### src/rtl/key_scan_pkg.sv
// Shared types and default geometry for the matrix keypad scanner.
// Imported by the scanner top and its column synchronizer.
package key_scan_pkg;

    typedef enum logic [1:0] {
        KS_IDLE,
        KS_CAND,
        KS_PRESSED,
        KS_RELEASE
    } ks_state_t;

    typedef enum logic [1:0] {
        FR_NONE,
        FR_SINGLE,
        FR_MULTI
    } frame_kind_t;

    localparam int KS_ROWS   = 4;
    localparam int KS_COLS   = 4;
    localparam int KS_KEYS   = KS_ROWS * KS_COLS;
    localparam int KS_CODE_W = $clog2(KS_KEYS);
    localparam int KS_CNT_W  = 8;

    // A single-row keypad still needs a one-bit row pointer.
    function automatic int ptrWidth(input int n);
        return (n > 1) ? $clog2(n) : 1;
    endfunction

endpackage

### src/rtl/key_scan_col_sync.sv
// Two-flop synchronizer for the asynchronous active-low column sense lines.
// Resets to all ones so the keypad reads as fully released.
module key_col_sync
    import key_scan_pkg::*;
#(
    parameter int WIDTH = KS_COLS
) (
    input  logic             clk_div,
    input  logic             rst_n,
    input  logic [WIDTH-1:0] din_i,
    output logic [WIDTH-1:0] dout_o
);

    logic [WIDTH-1:0] meta_q;
    logic [WIDTH-1:0] sync_q;

    always_ff @(posedge clk_div or negedge rst_n) begin
        if (!rst_n) begin
            meta_q <= '1;
            sync_q <= '1;
        end else begin
            meta_q <= din_i;
            sync_q <= meta_q;
        end
    end

    assign dout_o = sync_q;

endmodule

### src/rtl/key_scan.sv
// Matrix keypad scanner: walks one low row per tick, builds a per-frame snapshot
// of pressed keys, and debounces single-key presses and releases over whole frames.
module key_scan
    import key_scan_pkg::*;
#(
    parameter int ROWS     = KS_ROWS,
    parameter int COLS     = KS_COLS,
    parameter int DEBOUNCE = 8
) (
    input  logic                          clk_div,
    input  logic                          rst_n,
    input  logic [COLS-1:0]               col_n,
    output logic [ROWS-1:0]               row_n,
    output logic [$clog2(ROWS*COLS)-1:0]  key_code,
    output logic                          key_valid,
    output logic                          key_down,
    output logic                          key_release
);

    localparam int KEYS   = ROWS * COLS;
    localparam int CODE_W = $clog2(KEYS);
    localparam int PTR_W  = ptrWidth(ROWS);
    localparam logic [KS_CNT_W-1:0] DEB = KS_CNT_W'(DEBOUNCE);

    logic [PTR_W-1:0]    rowPtr_q, rowPtr_d;
    logic [ROWS-1:0]     rowN_q;
    logic [PTR_W-1:0]    rowDrv_q, pipeRow_q, tagRow_q;
    logic                drvValid_q, pipeValid_q, tagValid_q;
    logic [COLS-1:0]     colSync;
    logic [KEYS-1:0]     snap_q, snap_d;
    logic                frameEnd;
    logic                frameDone_q;
    logic [KEYS-1:0]     frameBits_q;
    frame_kind_t         frameKind;
    logic [CODE_W-1:0]   frameCode;
    logic [1:0]          bitCount;
    logic                candHeld;

    ks_state_t           state_q;
    logic [KS_CNT_W-1:0] cnt_q;
    logic [CODE_W-1:0]   cand_q;
    logic [CODE_W-1:0]   keyCode_q;
    logic                valid_q, down_q, release_q;

    key_col_sync #(.WIDTH(COLS)) u_col_sync (
        .clk_div (clk_div),
        .rst_n   (rst_n),
        .din_i   (col_n),
        .dout_o  (colSync)
    );

    always_comb begin
        rowPtr_d = (rowPtr_q == PTR_W'(ROWS - 1)) ? '0 : rowPtr_q + PTR_W'(1);
    end

    // Merge the synchronized sample into the snapshot row it was tagged with.
    always_comb begin
        snap_d = snap_q;
        if (tagValid_q) begin
            for (int r = 0; r < ROWS; r++) begin
                for (int c = 0; c < COLS; c++) begin
                    if (tagRow_q == PTR_W'(r) && !colSync[c]) begin
                        snap_d[r*COLS + c] = 1'b1;
                    end
                end
            end
        end
        frameEnd = tagValid_q && (tagRow_q == PTR_W'(ROWS - 1));
    end

    // The row tag trails the drive by the synchronizer depth, so it names the row each sample saw.
    always_ff @(posedge clk_div or negedge rst_n) begin
        if (!rst_n) begin
            rowPtr_q    <= '0;
            rowN_q      <= '1;
            rowDrv_q    <= '0;
            drvValid_q  <= 1'b0;
            pipeRow_q   <= '0;
            pipeValid_q <= 1'b0;
            tagRow_q    <= '0;
            tagValid_q  <= 1'b0;
            snap_q      <= '0;
            frameDone_q <= 1'b0;
            frameBits_q <= '0;
        end else begin
            rowPtr_q    <= rowPtr_d;
            rowN_q      <= ~(ROWS'(1) << rowPtr_q);
            rowDrv_q    <= rowPtr_q;
            drvValid_q  <= 1'b1;
            pipeRow_q   <= rowDrv_q;
            pipeValid_q <= drvValid_q;
            tagRow_q    <= pipeRow_q;
            tagValid_q  <= pipeValid_q;
            frameDone_q <= frameEnd;
            if (frameEnd) begin
                frameBits_q <= snap_d;
                snap_q      <= '0;
            end else begin
                snap_q      <= snap_d;
            end
        end
    end

    always_comb begin
        bitCount  = 2'd0;
        frameCode = '0;
        for (int i = 0; i < KEYS; i++) begin
            if (frameBits_q[i]) begin
                if (bitCount == 2'd0) begin
                    frameCode = CODE_W'(i);
                end
                if (bitCount != 2'd2) begin
                    bitCount = bitCount + 2'd1;
                end
            end
        end
        case (bitCount)
            2'd0:    frameKind = FR_NONE;
            2'd1:    frameKind = FR_SINGLE;
            default: frameKind = FR_MULTI;
        endcase
        candHeld = frameBits_q[cand_q];
    end

    // Debounce: a press needs DEBOUNCE identical single-key frames, a release DEBOUNCE frames without it.
    always_ff @(posedge clk_div or negedge rst_n) begin
        if (!rst_n) begin
            state_q   <= KS_IDLE;
            cnt_q     <= '0;
            cand_q    <= '0;
            keyCode_q <= '0;
            valid_q   <= 1'b0;
            down_q    <= 1'b0;
            release_q <= 1'b0;
        end else begin
            valid_q   <= 1'b0;
            release_q <= 1'b0;
            if (frameDone_q) begin
                case (state_q)
                    KS_IDLE: begin
                        if (frameKind == FR_SINGLE) begin
                            cand_q <= frameCode;
                            if (DEB == KS_CNT_W'(1)) begin
                                state_q   <= KS_PRESSED;
                                cnt_q     <= '0;
                                keyCode_q <= frameCode;
                                valid_q   <= 1'b1;
                                down_q    <= 1'b1;
                            end else begin
                                state_q <= KS_CAND;
                                cnt_q   <= KS_CNT_W'(1);
                            end
                        end
                    end
                    KS_CAND: begin
                        if (frameKind == FR_SINGLE && frameCode == cand_q) begin
                            if (cnt_q + KS_CNT_W'(1) == DEB) begin
                                state_q   <= KS_PRESSED;
                                cnt_q     <= '0;
                                keyCode_q <= cand_q;
                                valid_q   <= 1'b1;
                                down_q    <= 1'b1;
                            end else begin
                                cnt_q <= cnt_q + KS_CNT_W'(1);
                            end
                        end else begin
                            state_q <= KS_IDLE;
                            cnt_q   <= '0;
                        end
                    end
                    KS_PRESSED: begin
                        if (!candHeld) begin
                            if (DEB == KS_CNT_W'(1)) begin
                                state_q   <= KS_IDLE;
                                cnt_q     <= '0;
                                down_q    <= 1'b0;
                                release_q <= 1'b1;
                            end else begin
                                state_q <= KS_RELEASE;
                                cnt_q   <= KS_CNT_W'(1);
                            end
                        end
                    end
                    KS_RELEASE: begin
                        if (candHeld) begin
                            state_q <= KS_PRESSED;
                            cnt_q   <= '0;
                        end else if (cnt_q + KS_CNT_W'(1) == DEB) begin
                            state_q   <= KS_IDLE;
                            cnt_q     <= '0;
                            down_q    <= 1'b0;
                            release_q <= 1'b1;
                        end else begin
                            cnt_q <= cnt_q + KS_CNT_W'(1);
                        end
                    end
                    default: begin
                        state_q <= KS_IDLE;
                        cnt_q   <= '0;
                    end
                endcase
            end
        end
    end

    assign row_n       = rowN_q;
    assign key_code    = keyCode_q;
    assign key_valid   = valid_q;
    assign key_down    = down_q;
    assign key_release = release_q;

endmodule

### config.mk
export PLATFORM = ihp-sg13g2
export DESIGN_NAME = key_scan
export DESIGN_NICKNAME = d
export VERILOG_FILES = /design/src/rtl/key_scan_pkg.sv /design/src/rtl/key_scan_col_sync.sv /design/src/rtl/key_scan.sv
export SDC_FILE = /design/constraint.sdc
export NUM_CORES = 1
export LEC_CHECK = 0
export BUFFER_PORTS_ARGS = -buffer_cell sg13g2_buf_4
export CAP_MARGIN = 20
export CORE_ASPECT_RATIO = 0.6
export CORE_MARGIN = 24
export CORE_UTILIZATION = 45
export CTS_BUF_LIST = sg13g2_buf_4 sg13g2_buf_8
export CTS_CLUSTER_SIZE = 5
export DETAILED_ROUTE_END_ITERATION = 8
export SLEW_MARGIN = 10
export SYNTH_ARGS = -nofsm -noshare
export SYNTH_HDL_FRONTEND = slang
export SYNTH_HIERARCHICAL = 1
export SYNTH_SLANG_ARGS = --single-unit
export TNS_END_PERCENT = 1
### constraint.sdc
create_clock -name clk_div -period 5.4 [get_ports clk_div]
set_input_delay 1.62 -clock clk_div [delete_from_list [all_inputs] [get_ports clk_div]]
set_output_delay 1.62 -clock clk_div [all_outputs]
set_load 0.02 [all_outputs]
Word-level counts from Yosys, hierarchy flattened
Index checks and enable logic that the tools add are counted.
- flip-flop bits (word level): 77
- output and inout bits: 11
- add/sub/neg operators: 17
- order comparisons: 1
- equality and inequality tests: 34
- shift operators: 1
- mux-type cells: 108
- bitwise gates (word level): 1
- reduce and logical (&&, ||, !) cells: 46
- operators by type and width (kind ; count):
    $mux 4 ; 28
    $mux 2 ; 37
    $ne 2x2->1 const B ; 21
    $mux 8 ; 5
    $logic_not 2->1 ; 18
    $add 2x1->2 const B ; 16
    $mux 16 ; 2
    $pmux 8 s4 ; 1
    $mux 1 ; 31
    $logic_and 1x1->1 ; 18
    $eq 2x2->1 const B ; 5
    $add 8x1->8 const B ; 1
    $eq 2x1->1 const B ; 4
    $eq 8x4->1 const B ; 1
    $pmux 2 s4 ; 1
    $ne 3x3->1 const B ; 2
    $reduce_and 3->1 ; 2
    $reduce_and 6->1 ; 1
    $lt 4x5->1 const B ; 1
    $reduce_and 5->1 ; 1
    $bmux 1 s4 ; 1
    $eq 4x4->1 ; 1
    $logic_not 1->1 ; 4
    $not 4->4 ; 1
    5 further kinds ; 5

Depth between registers and ports, before layout
Gate-level depths: netlist of the first run.
- word-level depth: 53
- gate-level depth with buffers: 14
- depth with buffers taken out: 10

Cells and area by module
The synthesis of the first run kept the hierarchy.
- modules (own cells, without submodules) (module ; times used ; cells each ; area an instance (µm²)):
    key_scan ; 1 ; 400 ; 6673.2
    key_col_sync ; 1 ; 16 ; 450.0

Worst setup path before layout of the first run
OpenSTA, ideal clock, no wires.
- path kind: register to register
- start point: register frameBits_q[5]
- end point: register cnt_q[1]
- setup time: 0.135 ns
- data arrival time: 1.816 ns
- slack: 3.449 ns
- stages on the path, launching flop included: 12
- clock period less this slack: 1.951 ns
- cells stage by stage: dfrbpq_1 > buf_2 > nor2_1 > a22oi_1 > o21ai_1 > or3_1 > a221oi_1 > a221oi_1 > xnor2_1 > nor4_2 > nor3_2 > nor4_2
- longest elaborated chain between the ends: 37
- RTL lines (element ; line ; RTL):
    start: declaration ; key_scan.sv:33 ; logic [KEYS-1:0] frameBits_q;
    start signal: assignment ; key_scan.sv:96 ; frameBits_q <= snap_d;
    $mux 2 ; key_scan.sv:108 ; if (frameBits_q[i]) begin
    $add 2x1->2 or $ne 2x2->1 (tied branches) ; key_scan.sv:113, key_scan.sv:112 ;
    $mux 2 ; key_scan.sv:112 ; if (bitCount != 2'd2) begin
    $mux 2 ; key_scan.sv:108 ;
    $add 2x1->2 or $ne 2x2->1 (tied branches) ; key_scan.sv:113, key_scan.sv:112 ;
    $mux 2 ; key_scan.sv:112 ;
    $mux 2 ; key_scan.sv:108 ;
    $add 2x1->2 or $ne 2x2->1 (tied branches) ; key_scan.sv:113, key_scan.sv:112 ;
    [... 21 more ...] ; - ;
    $mux 2 ; key_scan.sv:112 ;
    $mux 2 ; key_scan.sv:108 ;
    $eq 2x1->1 or $logic_not 2->1 (tied branches) ; key_scan.sv:117 ; case (bitCount)
    $pmux 2 s2 ; key_scan.sv:117 ;
    $eq 2x1->1 ; key_scan.sv:141, key_scan.sv:156 ;
    $logic_and 1x1->1 ; key_scan.sv:156 ; if (frameKind == FR_SINGLE && frameCode == cand_q) begin
    $mux 8 ; key_scan.sv:156 ;
    $pmux 8 s4 ; key_scan.sv:139 ; case (state_q)
    end signal: assignment ; key_scan.sv:164 ; cnt_q <= cnt_q + KS_CNT_W'(1);
    end signal: assignment ; key_scan.sv:194 ; cnt_q <= cnt_q + KS_CNT_W'(1);
    end: declaration ; key_scan.sv:40 ; logic [KS_CNT_W-1:0] cnt_q;
Parallel ways exist; a longest one is shown, timed or not. The select of a mux whose other input is x is not followed.
A chain may end at the register's enable or synchronous reset.

Final worst setup path of the first run
- start point: register frameBits_q[3]
- end point: register keyCode_q[0], in the netlist key_code[0]
- longest elaborated chain between the ends: 42
- RTL lines (element ; line ; RTL):
    $mux 2 ; key_scan.sv:108 ;
    $add 2x1->2 or $ne 2x2->1 (tied branches) ; key_scan.sv:113, key_scan.sv:112 ;
    $mux 2 ; key_scan.sv:112 ;
    $mux 2 ; key_scan.sv:108 ;
    $add 2x1->2 or $ne 2x2->1 (tied branches) ; key_scan.sv:113, key_scan.sv:112 ;
    $mux 2 ; key_scan.sv:112 ;
    $mux 2 ; key_scan.sv:108 ;
    $add 2x1->2 or $ne 2x2->1 (tied branches) ; key_scan.sv:113, key_scan.sv:112 ;
    [... 26 more ...] ; - ;
    $add 2x1->2 or $ne 2x2->1 (tied branches) ; key_scan.sv:113, key_scan.sv:112 ;
    $mux 2 ; key_scan.sv:112 ;
    $mux 2 ; key_scan.sv:108 ;
    $eq 2x1->1 or $logic_not 2->1 (tied branches) ; key_scan.sv:117 ;
    $pmux 2 s2 ; key_scan.sv:117 ;
    $eq 2x1->1 ; key_scan.sv:156 ;
    $logic_and 1x1->1 * ; key_scan.sv:156 ;
    $reduce_and 4->1 (no source line) * ; - ;
    end signal: assignment ; key_scan.sv:146 ; keyCode_q <= frameCode;
    end signal: assignment ; key_scan.sv:160 ; keyCode_q <= cand_q;
    end: declaration ; key_scan.sv:42 ; logic [CODE_W-1:0] keyCode_q;
Mark *: on every way between the ends. The rest lies on a longest branch, timed or not.

==> impl_metrics.sql, run 1 <==
INSERT INTO impl_metrics (metric_group, metric, value, unit) VALUES
('place', 'place_congestion', '0.472', ''),
('global_routing', 'vias_in_the_first_global_route', '3155', ''),
('global_routing', 'grt_first_pass_wirelength', '19200', 'um'),
('synth', 'ys_seq_elements', '77', ''),
('floorplan', 'placeableCoreArea', '0.0153', 'mm2'),
('clock_tree', 'cts.sinks', '77', ''),
('drt', 'drt_iter0_markers', '123', ''),
('setup_path', 'worst_path_max_delay_cell', 'sg13g2_a221oi_1', ''),
('min_path', 'min-delay-path-class', 'register to register', ''),
('finish', 'nets', '469', ''),
('clock_tree', 'cts_buffers', '17', ''),
('setup_path', 'cp_data_required_time', '5.51', 'ns'),
('timing', 'slew_violations', '0', ''),
('timing', 'post-route-period-util', '50.7', '%'),
('synth', 'postSynthAreaPerCell', '17.1', 'um2'),
('clock_tree', 'htree_num_levels', '4', ''),
('synth', 'seq_area_frac_synth', '53.0', '%'),
('floorplan', 'boundaryPins', '17', ''),
('drt', 'ant_nets', '0', ''),
('power', 'power_density', '169', 'mW/mm2'),
('clock_tree', 'max-clock-path-buffers', '2', ''),
('global_routing', 'grt_start_max_net_pins', '17', ''),
('global_routing', 'globalRoutemetal4Util', '0', '%'),
('timing', 'tightest_slew', '0.483', 'ns'),
('clock_tree', 'cts-hold-fix-buffers', '0', ''),
('synth', 'post_synth_inst_count', '416', ''),
('place', 'numPortBuffers', '16', ''),
('floorplan', 'floorplan.rows', '25', ''),
('place', 'detailedPlace.worstSlack', '2.76', 'ns'),
('timing', 'hold_viol_final', '0', ''),
('power', 'worst_ir_drop_vdd', '2970', 'uV'),
('clock_tree', 'cts-root-buf', 'sg13g2_buf_8', ''),
('outcome', 'failed_checks', 'max-fanout violations', ''),
('synth', 'synth_top_flop_cell', 'sg13g2_dfrbpq_1', ''),
('synth', 'synth_most_common_cell', 'sg13g2_dfrbpq_1', ''),
('finish', 'post_route_cells_drive_above_1_share', '9.70', '%'),
('clock_tree', 'postCtsResizedCells', '0', ''),
('setup_path', 'critPathKind', 'register to register', ''),
('place', 'detailed_place_hpwl', '9000', 'um'),
('clock_tree', 'post_cts_repair_timing_setup_buffer_count', '0', ''),
('drt', 'detailed_route_drc_error_count', '0', ''),
('timing', 'worst_slack', '2.66', 'ns'),
('clock_tree', 'tritoncts', 'done', ''),
('timing', 'max_slew_margin', '80.7', '%'),
('setup_path', 'max_stage_delay', '0.32', 'ns'),
('synth', 'post_synth_most_frequent_cells', 'sg13g2_dfrbpq_1, sg13g2_o21ai_1, sg13g2_inv_1, sg13g2_nand2_1, sg13g2_nor2_1', ''),
('job', 'max_cap_viol_count', '0', ''),
('drt', 'detailedRoute.firstPassIterationCount', '4', ''),
('drt', 'routed_wirelength', '11800', 'um'),
('floorplan', 'start_util', '46.5', '%'),
('global_routing', 'grt_overflow_total', '0', ''),
('timing', 'final.setup_skew', '0.00601', 'ns'),
('synth', 'yosysWarnings', '4', ''),
('timing', 'number_of_max_fanout_violations_in_the_final_report', '1', ''),
('setup_path', 'arrival', '2.84', 'ns'),
('timing', 'finalSetupTns', '0', 'ns'),
('synth', 'synthesis.nets', '422', ''),
('clock_tree', 'clock_latency', '0.22', 'ns'),
('global_routing', 'use_metal3', '10.0', '%'),
('global_routing', 'global_route.peak_usage_layer', 'Metal2', ''),
('global_routing', 'groute.layer.metal2.usage', '11.1', '%'),
('synth', 'ys_top_cells_by_area', 'sg13g2_dfrbpq_1, sg13g2_o21ai_1, sg13g2_mux2_1', ''),
('floorplan', 'die_area', '0.0306', 'mm2'),
('outcome', 'status', 'complete, but fails checks', ''),
('setup_path', 'setup.worst_path.end_class', 'register', ''),
('global_routing', 'initial_antenna_violation_count', '0', ''),
('timing', 'layout_min_cycle_time', '2.74', 'ns'),
('power', 'static-leakage-power', '510', 'nW'),
('clock_tree', 'clock_transition_at_the_register_clock_pins_on_the_worst_setup_and_hold_paths_after_cts', '0.03', 'ns'),
('drt', 'detail_route.vias_per_cell', '6.45', ''),
('floorplan', 'well_tap_count', '0', '');
==> metrics by stage <==
| step | power [mW] | hold slack [ns] | util, % | cells | area (um2) |
|---|---|---|---|---|---|
| finish | 1.32 | 0.191 | 51.0 | 464 | 7830 |
| global route | 1.37 | 0.195 | 51.0 | 464 | 7830 |
| CTS | 1.33 | 0.190 | 51.0 | 464 | 7830 |
| detailed placement | 0.953 | 0.184 | 48.3 | 444 | 7410 |
| global placement | 0.950 | 0.184 | 48.3 | 444 | 7410 |
| floorplan | 0.916 | 0.184 | - | 416 | 7120 |
==> state kept, by name, summed over array words and instances (netlist names), 2 cells and up <==
signal / count
frameBits_q: 16
snap_q: 16
cnt_q: 8
cand_q: 4
key_code: 4
row_n: 4
u_col_sync/dout_o: 4
u_col_sync/meta_q: 4
pipeRow_q: 2
rowDrv_q: 2
rowPtr_q: 2
state_q: 2
tagRow_q: 2
==> where the power goes <==
| group | switching, mW | internal, mW |
|---|---|---|
| registers | 0.0323 | 0.801 |
| clock network | 0.142 | 0.230 |
| logic | 0.0638 | 0.0530 |
| total | 0.238 | 1.08 |
==> kinds of logic (layout without fill, tap and decap cells) <==
family	count (synthesis)	after routing	synth area share, %
flops	77	77	53.0
xor+xnor	9	9	1.83
compound gates	79	79	10.9
other cells	1	1	0.102
simple gates	162	162	20.6
mux	24	24	7.51
buf+inv	64	112	6.04
==> worst max-delay path: cells and delay by family, from the launching register on <==
family	cells	cell delay [ns]
flip-flops	1	0.22
XOR/XNOR	2	0.28
multiplexers	1	0.19
AO/OA/AOI/OAI	4	0.78
AND/OR/NAND/NOR	3	0.80
buffers and inverters	2	0.33
==> final cells by class <==
class	count	area [um2]
tie cells	1	7.26
flip-flops and latches	77	3770
repair buffers	46	450
clock inverters	3	16.3
fillers	867	7510
multi-input cells	274	2910
clock buffers	17	401
inverters	46	265
==> final timing paths <==
check,from,end,slack [ns],cells past startpoint
worst max-delay path,frameBits_q[3],key_code[0],2.66,12
worst min-delay path,u_col_sync/meta_q[0],u_col_sync/dout_o[0],0.19,0
worst max register to register,frameBits_q[3],key_code[0],2.66,12
worst min register to register,u_col_sync/meta_q[0],u_col_sync/dout_o[0],0.19,0
max in group asynchronous,rst_n,snap_q[6],3.05,4
min in group asynchronous,rst_n,cand_q[0],1.58,1
==> placed cells by master (no fill, tap or decap), drive strengths merged, types with 2 or more instances in the layout <==
cell / synthesis / layout
a21o: 5 / 5
a221oi: 7 / 7
buf: 18 / 63
o21ai: 47 / 47
and4: 2 / 2
mux4: 5 / 5
xnor2: 3 / 3
or3: 3 / 3
a21oi: 17 / 17
nor2: 31 / 31
dfrbpq: 77 / 77
inv: 46 / 49
nand4: 5 / 5
xor2: 6 / 6
nand2: 34 / 34
nor4: 13 / 13
mux2: 19 / 19
nor2b: 10 / 10
nand3b: 4 / 4
nand2b: 2 / 2
a22oi: 3 / 3
or2: 6 / 6
and2: 11 / 11
nor3: 26 / 26
nand3: 13 / 13
==> routing by layer <==
metal   wire, um  share of wire [%]  up-vias
Metal5         0                  0        -
Metal4       219                1.9        0
Metal1         -                  -     1591
Metal3      6110                 52       40
Metal2      5450                 46     1363
Power figures use the tool's default switching activity.
==> run 2, diff against run 1 <==
--- a/config.mk
+++ b/config.mk
@@ -5,6 +5,7 @@
 export SDC_FILE = /design/constraint.sdc
 export NUM_CORES = 1
 export LEC_CHECK = 0
+export ABC_AREA = 1
 export BUFFER_PORTS_ARGS = -buffer_cell sg13g2_buf_4
 export CAP_MARGIN = 20
 export CORE_ASPECT_RATIO = 0.6
==> constraint.sdc (replaced) <==
create_clock -name clk_div -period 2.6 [get_ports clk_div]
set_input_delay 0.78 -clock clk_div [delete_from_list [all_inputs] [get_ports clk_div]]
set_output_delay 0.78 -clock clk_div [all_outputs]
set_load 0.02 [all_outputs]
==> impl_metrics.sql, run 2 <==
INSERT INTO impl_metrics (metric_group, metric, value, unit) VALUES
('outcome', 'failed_checks', 'max-fanout violations', ''),
('setup_path', 'cp_data_required_time', '2.70', 'ns'),
('power', 'finalPower', '2.79', 'mW'),
('drt', 'detailroute.wirelength.metal4', '197', 'um'),
('min_path', 'min-delay-path-class', 'register to register', ''),
('place', 'placed_area', '0.00716', 'mm2'),
('synth', 'synth_top_flop_cell', 'sg13g2_dfrbpq_1', ''),
('setup_path', 'max_stage_delay', '0.21', 'ns'),
('power', 'net-switching-power', '0.533', 'mW'),
('synth', 'synth_cell_type_count', '30', ''),
('synth', 'seq_area_frac_synth', '55.6', '%'),
('synth', 'ys_top_cells_by_area', 'sg13g2_dfrbpq_1, sg13g2_nor2_1, sg13g2_nand2_1', ''),
('floorplan', 'well_tap_count', '0', ''),
('power', 'power.sequential.fraction', '62.1', '%'),
('drt', 'ant_nets', '0', ''),
('timing', 'max_slew_margin', '85.3', '%'),
('clock_tree', 'max-clock-path-buffers', '2', ''),
('drt', 'routed_wirelength', '11300', 'um'),
('timing', 'final.setup_skew', '0.00616', 'ns'),
('drt', 'detailedRoute.firstPassIterationCount', '4', ''),
('synth', 'postSynthAreaPerCell', '15.5', 'um2'),
('timing', 'setup_viol_count_final', '0', ''),
('synth', 'synth_most_common_cell', 'sg13g2_dfrbpq_1', ''),
('synth', 'synthDominantCellAreaShare', '55.6', '%'),
('outcome', 'status', 'complete, but fails checks', ''),
('synth', 'synth_largest_area_cell', 'sg13g2_dfrbpq_1', ''),
('floorplan', 'dieWidth', '207', 'um'),
('power', 'power.combinational.fraction', '9.6', '%'),
('setup_path', 'setup.worst_path.end_class', 'register', ''),
('clock_tree', 'cts.sinks', '77', ''),
('power', 'static-leakage-power', '459', 'nW'),
('finish', 'layout.cell_area.non_filler', '0.00774', 'mm2'),
('setup_path', 'critPathKind', 'register to register', ''),
('timing', 'number_of_max_fanout_violations_in_the_final_report', '1', ''),
('finish', 'insertedDiodeCount', '0', ''),
('setup_path', 'worst_path_max_delay_cell', 'sg13g2_o21ai_1', ''),
('floorplan', 'placeableCoreArea', '0.0144', 'mm2'),
('drt', 'detailed_route_drc_error_count', '0', ''),
('global_routing', 'grtUsageTotal', '5.44', '%'),
('floorplan', 'boundaryPins', '17', ''),
('timing', 'grt_setup_unrepaired', 'true', ''),
('finish', 'reg_top3', 'frameBits_q: 16 flops, snap_q: 16 flops, cnt_q: 8 flops', ''),
('power', 'p_clk_share', '28.3', '%'),
('timing', 'post-route-period-util', '96.3', '%'),
('finish', 'area_delta_synth_final', '14.1', '%'),
('timing', 'slew_violations', '0', ''),
('clock_tree', 'htree_num_levels', '4', ''),
('global_routing', 'vias_in_the_first_global_route', '3129', ''),
('floorplan', 'die_area', '0.0296', 'mm2'),
('timing', 'tightest_slew', '0.368', 'ns'),
('synth', 'ys_seq_elements', '77', ''),
('global_routing', 'initial_antenna_violation_count', '0', ''),
('drt', 'detail_route.vias_per_cell', '6.00', ''),
('timing', 'hold_viol_final', '0', ''),
('timing', 'achievable-frequency', '0.400', 'GHz'),
('power', 'cellInternalPower', '2.25', 'mW'),
('finish', 'layout_commonest_cell', 'sg13g2_dfrbpq_1', ''),
('clock_tree', 'cts-hold-fix-buffers', '0', ''),
('global_routing', 'grt_overflow_total', '0', ''),
('setup_path', 'crit_path_cell_trace', 'nor2_2 > nand4_1 > o21ai_1 > nand2_2 > nor3_2 > nor2_2 > nor2_2 > inv_2 > nor2_2 > nand3_1 > nand2_1 > nand2_2 > nor2_2 > nor2b_2 > nand3_1 > nand2_2 > nor2_2 > nand3_1 > nand2_2 > buf_1 > nand3_1 > o21ai_1', ''),
('place', 'detailed_place_hpwl', '8540', 'um'),
('timing', 'finalHoldWorstSlack', '0.192', 'ns'),
('synth', 'post_synth_most_frequent_cells', 'sg13g2_dfrbpq_1, sg13g2_nor2_1, sg13g2_inv_1, sg13g2_nand2_1, sg13g2_a21oi_1', ''),
('drt', 'metal2Wirelength', '5170', 'um'),
('setup_path', 'timing.critical_path.fanout_max', '7', ''),
('power', 'swShare', '19.1', '%'),
('clock_tree', 'tritoncts', 'done', ''),
('clock_tree', 'clock_transition_at_the_register_clock_pins_on_the_worst_setup_and_hold_paths_after_cts', '0.03', 'ns'),
('drt', 'dr.max_layer_used', 'Metal5', ''),
('job', 'max_cap_viol_count', '0', ''),
('drt', 'route.vias.total', '3047', ''),
('drt', 'routed-wl-metal3', '5840', 'um'),
('setup_path', 'arrival', '2.60', 'ns'),
('clock_tree', 'cts-root-buf', 'sg13g2_buf_8', ''),
('clock_tree', 'cts_buffers', '17', ''),
('finish', 'post_route_cells_drive_above_1_share', '16.7', '%'),
('timing', 'layout_min_cycle_time', '2.50', 'ns'),
('floorplan', 'die_h', '143', 'um'),
('synth', 'synthesis.nets', '443', ''),
('synth', 'synth_area', '0.00678', 'mm2'),
('global_routing', 'grt_start_max_net_pins', '17', ''),
('floorplan', 'floorplan.rows', '24', ''),
('finish', 'layout.cells.most_common_list', 'sg13g2_dfrbpq_1, sg13g2_nor2_1, sg13g2_inv_1, sg13g2_nand2_1, sg13g2_a21oi_1', ''),
('drt', 'post_drt_wl_per_cell', '22.2', 'um'),
('place', 'numPortBuffers', '16', ''),
('synth', 'post_synth_inst_count', '437', ''),
('power', 'worst_ir_drop_vdd', '6240', 'uV'),
('drt', 'drt_iter0_markers', '183', ''),
('finish', 'nets', '513', ''),
('clock_tree', 'clock_latency', '0.23', 'ns'),
('global_routing', 'grt_first_pass_wirelength', '18400', 'um'),
('place', 'place_congestion', '0.490', ''),
('finish', 'fillerInstances', '798', ''),
('setup_path', 'critical_path.startpoint_type', 'register', ''),
('synth', 'yosysWarnings', '4', ''),
('floorplan', 'start_util', '47.2', '%'),
('power', 'power_density', '360', 'mW/mm2'),
('setup_path', 'crit_top_cell', 'sg13g2_nor2_2', '');
## run 2: layer usage
layer | vias up | track usage (%)
Metal1 | 1604 | -
Metal5 | - | 0
Metal2 | 1379 | 11.4
Metal3 | 57 | 10.4
Metal4 | 7 | 0
## run 2: layout make-up
cell class,instances,area (um2),area share [%]
Clock buffer,17,401,5.18
Sequential cell,77,3780,48.8
Tie cell,1,7.26,0.0937
Inverter,64,374,4.83
Multi-Input combinational cell,288,2610,33.7
Timing Repair Buffer,58,559,7.22
Clock inverter,3,16.3,0.211
## run 2: cell families (layout without fill, tap and decap cells)
kind of cell	count (synthesis)	count (layout)	share of synthesized area (%)
AO/OA/AOI/OAI	71	71	9.65
buffers and inverters	71	142	6.20
other	1	1	0.107
multiplexers	3	3	0.802
AND/OR/NAND/NOR	205	205	25.7
XOR/XNOR	9	9	1.93
flip-flops	77	77	55.6
## run 2: metrics by stage
step	setup WS [ns]	std cells	util (%)	setup TNS (ns)
after global placement	0.147	470	49.8	0
after detailed placement	0.0246	470	49.8	0
final	0.0971	508	53.9	0
after CTS	0.00925	490	52.7	0
after global routing	-0.0966	508	53.9	-1.02
after floorplan	0.404	437	-	0
## run 2: power groups by stage
stage	Sequential [mW]	Clock [mW]	Combinational [mW]
after floorplan	1.72	0	0.180
after global placement	1.74	0	0.245
after detailed placement	1.74	0	0.248
after CTS	1.73	0.806	0.251
after global routing	1.74	0.852	0.301
final	1.73	0.789	0.267
## run 2: worst max-delay path: cells and delay by family, from the launching register on
kind / cells / cell delay [ns]
AND/OR/NAND/NOR: 18 / 1.73
buffers and inverters: 2 / 0.16
flip-flops: 1 / 0.20
AO/OA/AOI/OAI: 2 / 0.26
## run 2: final timing paths
path | from | to | slack [ns] | cells after the start
setup / recovery | frameBits_q[1] | cnt_q[4] | 0.1 | 22
hold / removal | drvValid_q | pipeValid_q | 0.19 | 0
setup reg to reg | frameBits_q[1] | cnt_q[4] | 0.1 | 22
hold reg to reg | drvValid_q | pipeValid_q | 0.19 | 0
max in group asynchronous | rst_n | tagRow_q[0] | 1.26 | 4
min in group asynchronous | rst_n | frameBits_q[13] | 0.75 | 1
## run 2: timing repair
action | 4_1_cts | 5_1_grt
resized for setup | 0 | 11
endpoints found under the setup margin | 0 | 14
setup buffers | 0 | 18
==> run 3, diff against run 2 <==
--- a/config.mk
+++ b/config.mk
@@ -11,9 +11,10 @@
 export CORE_ASPECT_RATIO = 0.6
 export CORE_MARGIN = 24
 export CORE_UTILIZATION = 45
-export CTS_BUF_LIST = sg13g2_buf_4 sg13g2_buf_8
+export CTS_BUF_LIST = sg13g2_buf_2 sg13g2_buf_4 sg13g2_buf_8
 export CTS_CLUSTER_SIZE = 5
 export DETAILED_ROUTE_END_ITERATION = 8
+export PLACE_DENSITY = 0.66
 export SLEW_MARGIN = 10
 export SYNTH_ARGS = -nofsm -noshare
 export SYNTH_HDL_FRONTEND = slang
==> constraint.sdc (replaced) <==
create_clock -name clk_div -period 2.2 [get_ports clk_div]
set_input_delay 0.66 -clock clk_div [delete_from_list [all_inputs] [get_ports clk_div]]
set_output_delay 0.66 -clock clk_div [all_outputs]
set_load 0.02 [all_outputs]
==> impl_metrics.sql, run 3 (synthesis results as in run 2) <==
INSERT INTO impl_metrics (metric_group, metric, value, unit) VALUES
('outcome', 'status', 'complete, but fails checks', ''),
('outcome', 'failed_checks', 'max-fanout violations, negative setup slack', ''),
('finish', 'reg_top3', 'frameBits_q: 16 flops, snap_q: 16 flops, cnt_q: 8 flops', ''),
('timing', 'finalSetupTns', '-3.25', 'ns'),
('drt', 'detailed_route_drc_error_count', '0', ''),
('place', 'place_congestion', '0.491', ''),
('clock_tree', 'cts_buffers', '17', ''),
('global_routing', 'groute.layer.metal2.usage', '12.6', '%'),
('setup_path', 'arrival', '2.52', 'ns'),
('clock_tree', 'htree_num_levels', '4', ''),
('timing', 'achievable-frequency', '0.411', 'GHz'),
('clock_tree', 'max-clock-path-buffers', '2', ''),
('drt', 'routed-wl-metal3', '5960', 'um'),
('global_routing', 'grt_overflow_total', '0', ''),
('drt', 'detailroute.wirelength.metal4', '293', 'um'),
('clock_tree', 'clock_latency', '0.22', 'ns'),
('place', 'detailedPlace.worstSlack', '-0.219', 'ns'),
('power', 'worst_ir_drop_vdd', '11100', 'uV'),
('finish', 'layout.cells.most_common_list', 'sg13g2_dfrbpq_1, sg13g2_buf_1, sg13g2_inv_1, sg13g2_nor2_1, sg13g2_nand2_1', ''),
('drt', 'detail_route.vias_per_cell', '5.62', ''),
('timing', 'max_slew_margin', '84.7', '%'),
('floorplan', 'well_tap_count', '0', ''),
('power', 'power_density', '409', 'mW/mm2'),
('global_routing', 'use_metal3', '10.6', '%'),
('timing', 'finalHoldWorstSlack', '0.189', 'ns'),
('floorplan', 'die_h', '143', 'um'),
('global_routing', 'grtUsageTotal', '5.79', '%'),
('floorplan', 'start_util', '47.2', '%'),
('global_routing', 'globalRoutemetal4Util', '0.169', '%'),
('timing', 'number_of_max_fanout_violations_in_the_final_report', '1', ''),
('drt', 'route.vias.total', '3103', ''),
('drt', 'ant_nets', '0', ''),
('clock_tree', 'tritoncts', 'done', ''),
('global_routing', 'initial_antenna_violation_count', '0', ''),
('timing', 'post-route-period-util', '111', '%'),
('place', 'numPortBuffers', '16', ''),
('timing', 'setup_viol_count_final', '20', ''),
('timing', 'layout_min_cycle_time', '2.43', 'ns'),
('timing', 'hold_viol_final', '0', ''),
('drt', 'metal2Wirelength', '5540', 'um'),
('floorplan', 'placeableCoreArea', '0.0144', 'mm2'),
('finish', 'area_delta_synth_final', '19.8', '%'),
('clock_tree', 'clock_transition_at_the_register_clock_pins_on_the_worst_setup_and_hold_paths_after_cts', '0.03', 'ns'),
('timing', 'worst_slack', '-0.233', 'ns'),
('place', 'detailed_place_hpwl', '8670', 'um'),
('setup_path', 'setup.worst_path.end_class', 'register', ''),
('global_routing', 'grt_start_max_net_pins', '17', ''),
('min_path', 'min-delay-path-class', 'register to register', ''),
('global_routing', 'vias_in_the_first_global_route', '3226', ''),
('power', 'static-leakage-power', '432', 'nW'),
('setup_path', 'timing.critical_path.fanout_max', '8', ''),
('floorplan', 'die_area', '0.0296', 'mm2'),
('drt', 'routed_wirelength', '11800', 'um'),
('finish', 'nets', '557', ''),
('floorplan', 'dieWidth', '207', 'um'),
('drt', 'drt_iter0_markers', '175', ''),
('drt', 'post_drt_wl_per_cell', '21.4', 'um'),
('timing', 'tightest_slew', '0.384', 'ns'),
('job', 'max_cap_viol_count', '0', ''),
('clock_tree', 'cts-hold-fix-buffers', '0', ''),
('clock_tree', 'cts-root-buf', 'sg13g2_buf_8', ''),
('setup_path', 'critical_path.startpoint_type', 'register', ''),
('finish', 'insertedDiodeCount', '0', ''),
('floorplan', 'boundaryPins', '17', ''),
('setup_path', 'critPathKind', 'register to register', ''),
('drt', 'detailedRoute.firstPassIterationCount', '4', ''),
('timing', 'final.setup_skew', '0.00457', 'ns'),
('global_routing', 'global_route.peak_usage_layer', 'Metal2', ''),
('timing', 'grt_setup_unrepaired', 'true', ''),
('clock_tree', 'cts.sinks', '77', ''),
('floorplan', 'floorplan.rows', '24', ''),
('timing', 'slew_violations', '0', ''),
('setup_path', 'cp_data_required_time', '2.29', 'ns'),
('finish', 'post_route_cells_drive_above_1_share', '18.8', '%'),
('global_routing', 'grt_first_pass_wirelength', '19500', 'um');
-- run 3: changes by cell type in the layout (fill, tap and decap cells not counted), sizes merged --
| cell | previous run | this run |
|---|---|---|
| buf | 75 | 119 |
-- run 3: worst paths after layout --
check	start	end	slack [ns]	cells past startpoint
setup / recovery	frameBits_q[1]	key_code[2]	-0.23	25
hold / removal	u_col_sync/meta_q[1]	u_col_sync/dout_o[1]	0.19	0
setup reg to reg	frameBits_q[1]	key_code[2]	-0.23	25
hold reg to reg	u_col_sync/meta_q[1]	u_col_sync/dout_o[1]	0.19	0
max in group asynchronous	rst_n	cand_q[1]	1.07	3
min in group asynchronous	rst_n	cnt_q[1]	0.65	1
-- run 3: layout make-up --
cell class / instances / area (um2)
Multi-Input combinational cell: 288 / 2650
Inverter: 64 / 370
Fill cell: 797 / 6240
Clock inverter: 3 / 16.3
Timing Repair Buffer: 102 / 909
Tie cell: 1 / 7.26
Sequential cell: 77 / 3780
Clock buffer: 17 / 401
-- run 3: per-layer routing --
layer   share of wire [%]  vias to the layer above
Metal5              0.017                        -
Metal4                2.5                        2
Metal3                 51                       65
Metal2                 47                     1345
Metal1                  -                     1691
-- run 3: repair_timing --
item	in CTS	in global routing
pin swaps	15	5
endpoints found under the hold margin	0	0
setup endpoints to repair	20	20
resized for setup	15	7
setup buffers	20	0
-- run 3: power by group --
part | switching (mW) | internal (mW)
Combinational | 0.221 | 0.141
Clock | 0.358 | 0.565
Sequential | 0.0603 | 1.98
Total | 0.639 | 2.69
-- run 3: critical path, cell delays in order (launching register included) --
cell	delay, ns
sg13g2_dfrbpq_2	0.19
sg13g2_buf_1	0.08
sg13g2_xnor2_1	0.09
sg13g2_nand2_1	0.06
sg13g2_nand2_1	0.04
sg13g2_nand2_1	0.05
sg13g2_nand2_1	0.05
sg13g2_nand3_1	0.08
sg13g2_buf_4	0.11
sg13g2_nor3_2	0.15
sg13g2_nor2_2	0.08
sg13g2_nor2_2	0.07
sg13g2_inv_2	0.05
sg13g2_nor2_2	0.07
sg13g2_nand3_1	0.15
sg13g2_buf_1	0.11
sg13g2_nand2_1	0.05
sg13g2_nand2_2	0.05
sg13g2_nor2_2	0.07
sg13g2_inv_1	0.05
sg13g2_nand2_2	0.04
sg13g2_a21oi_2	0.07
sg13g2_nor2_2	0.08
sg13g2_nand3_1	0.13
sg13g2_nand2b_2	0.21
sg13g2_o21ai_1	0.12
-- run 3: metrics by stage --
step / power (mW) / cells / utilization (%) / area, um2
floorplan: 2.25 / 437 / - / 6780
global placement: 2.37 / 512 / 52.1 / 7490
detailed placement: 2.38 / 512 / 52.1 / 7490
CTS: 3.33 / 552 / 56.4 / 8100
global route: 3.45 / 552 / 56.6 / 8130
finish: 3.33 / 552 / 56.6 / 8130
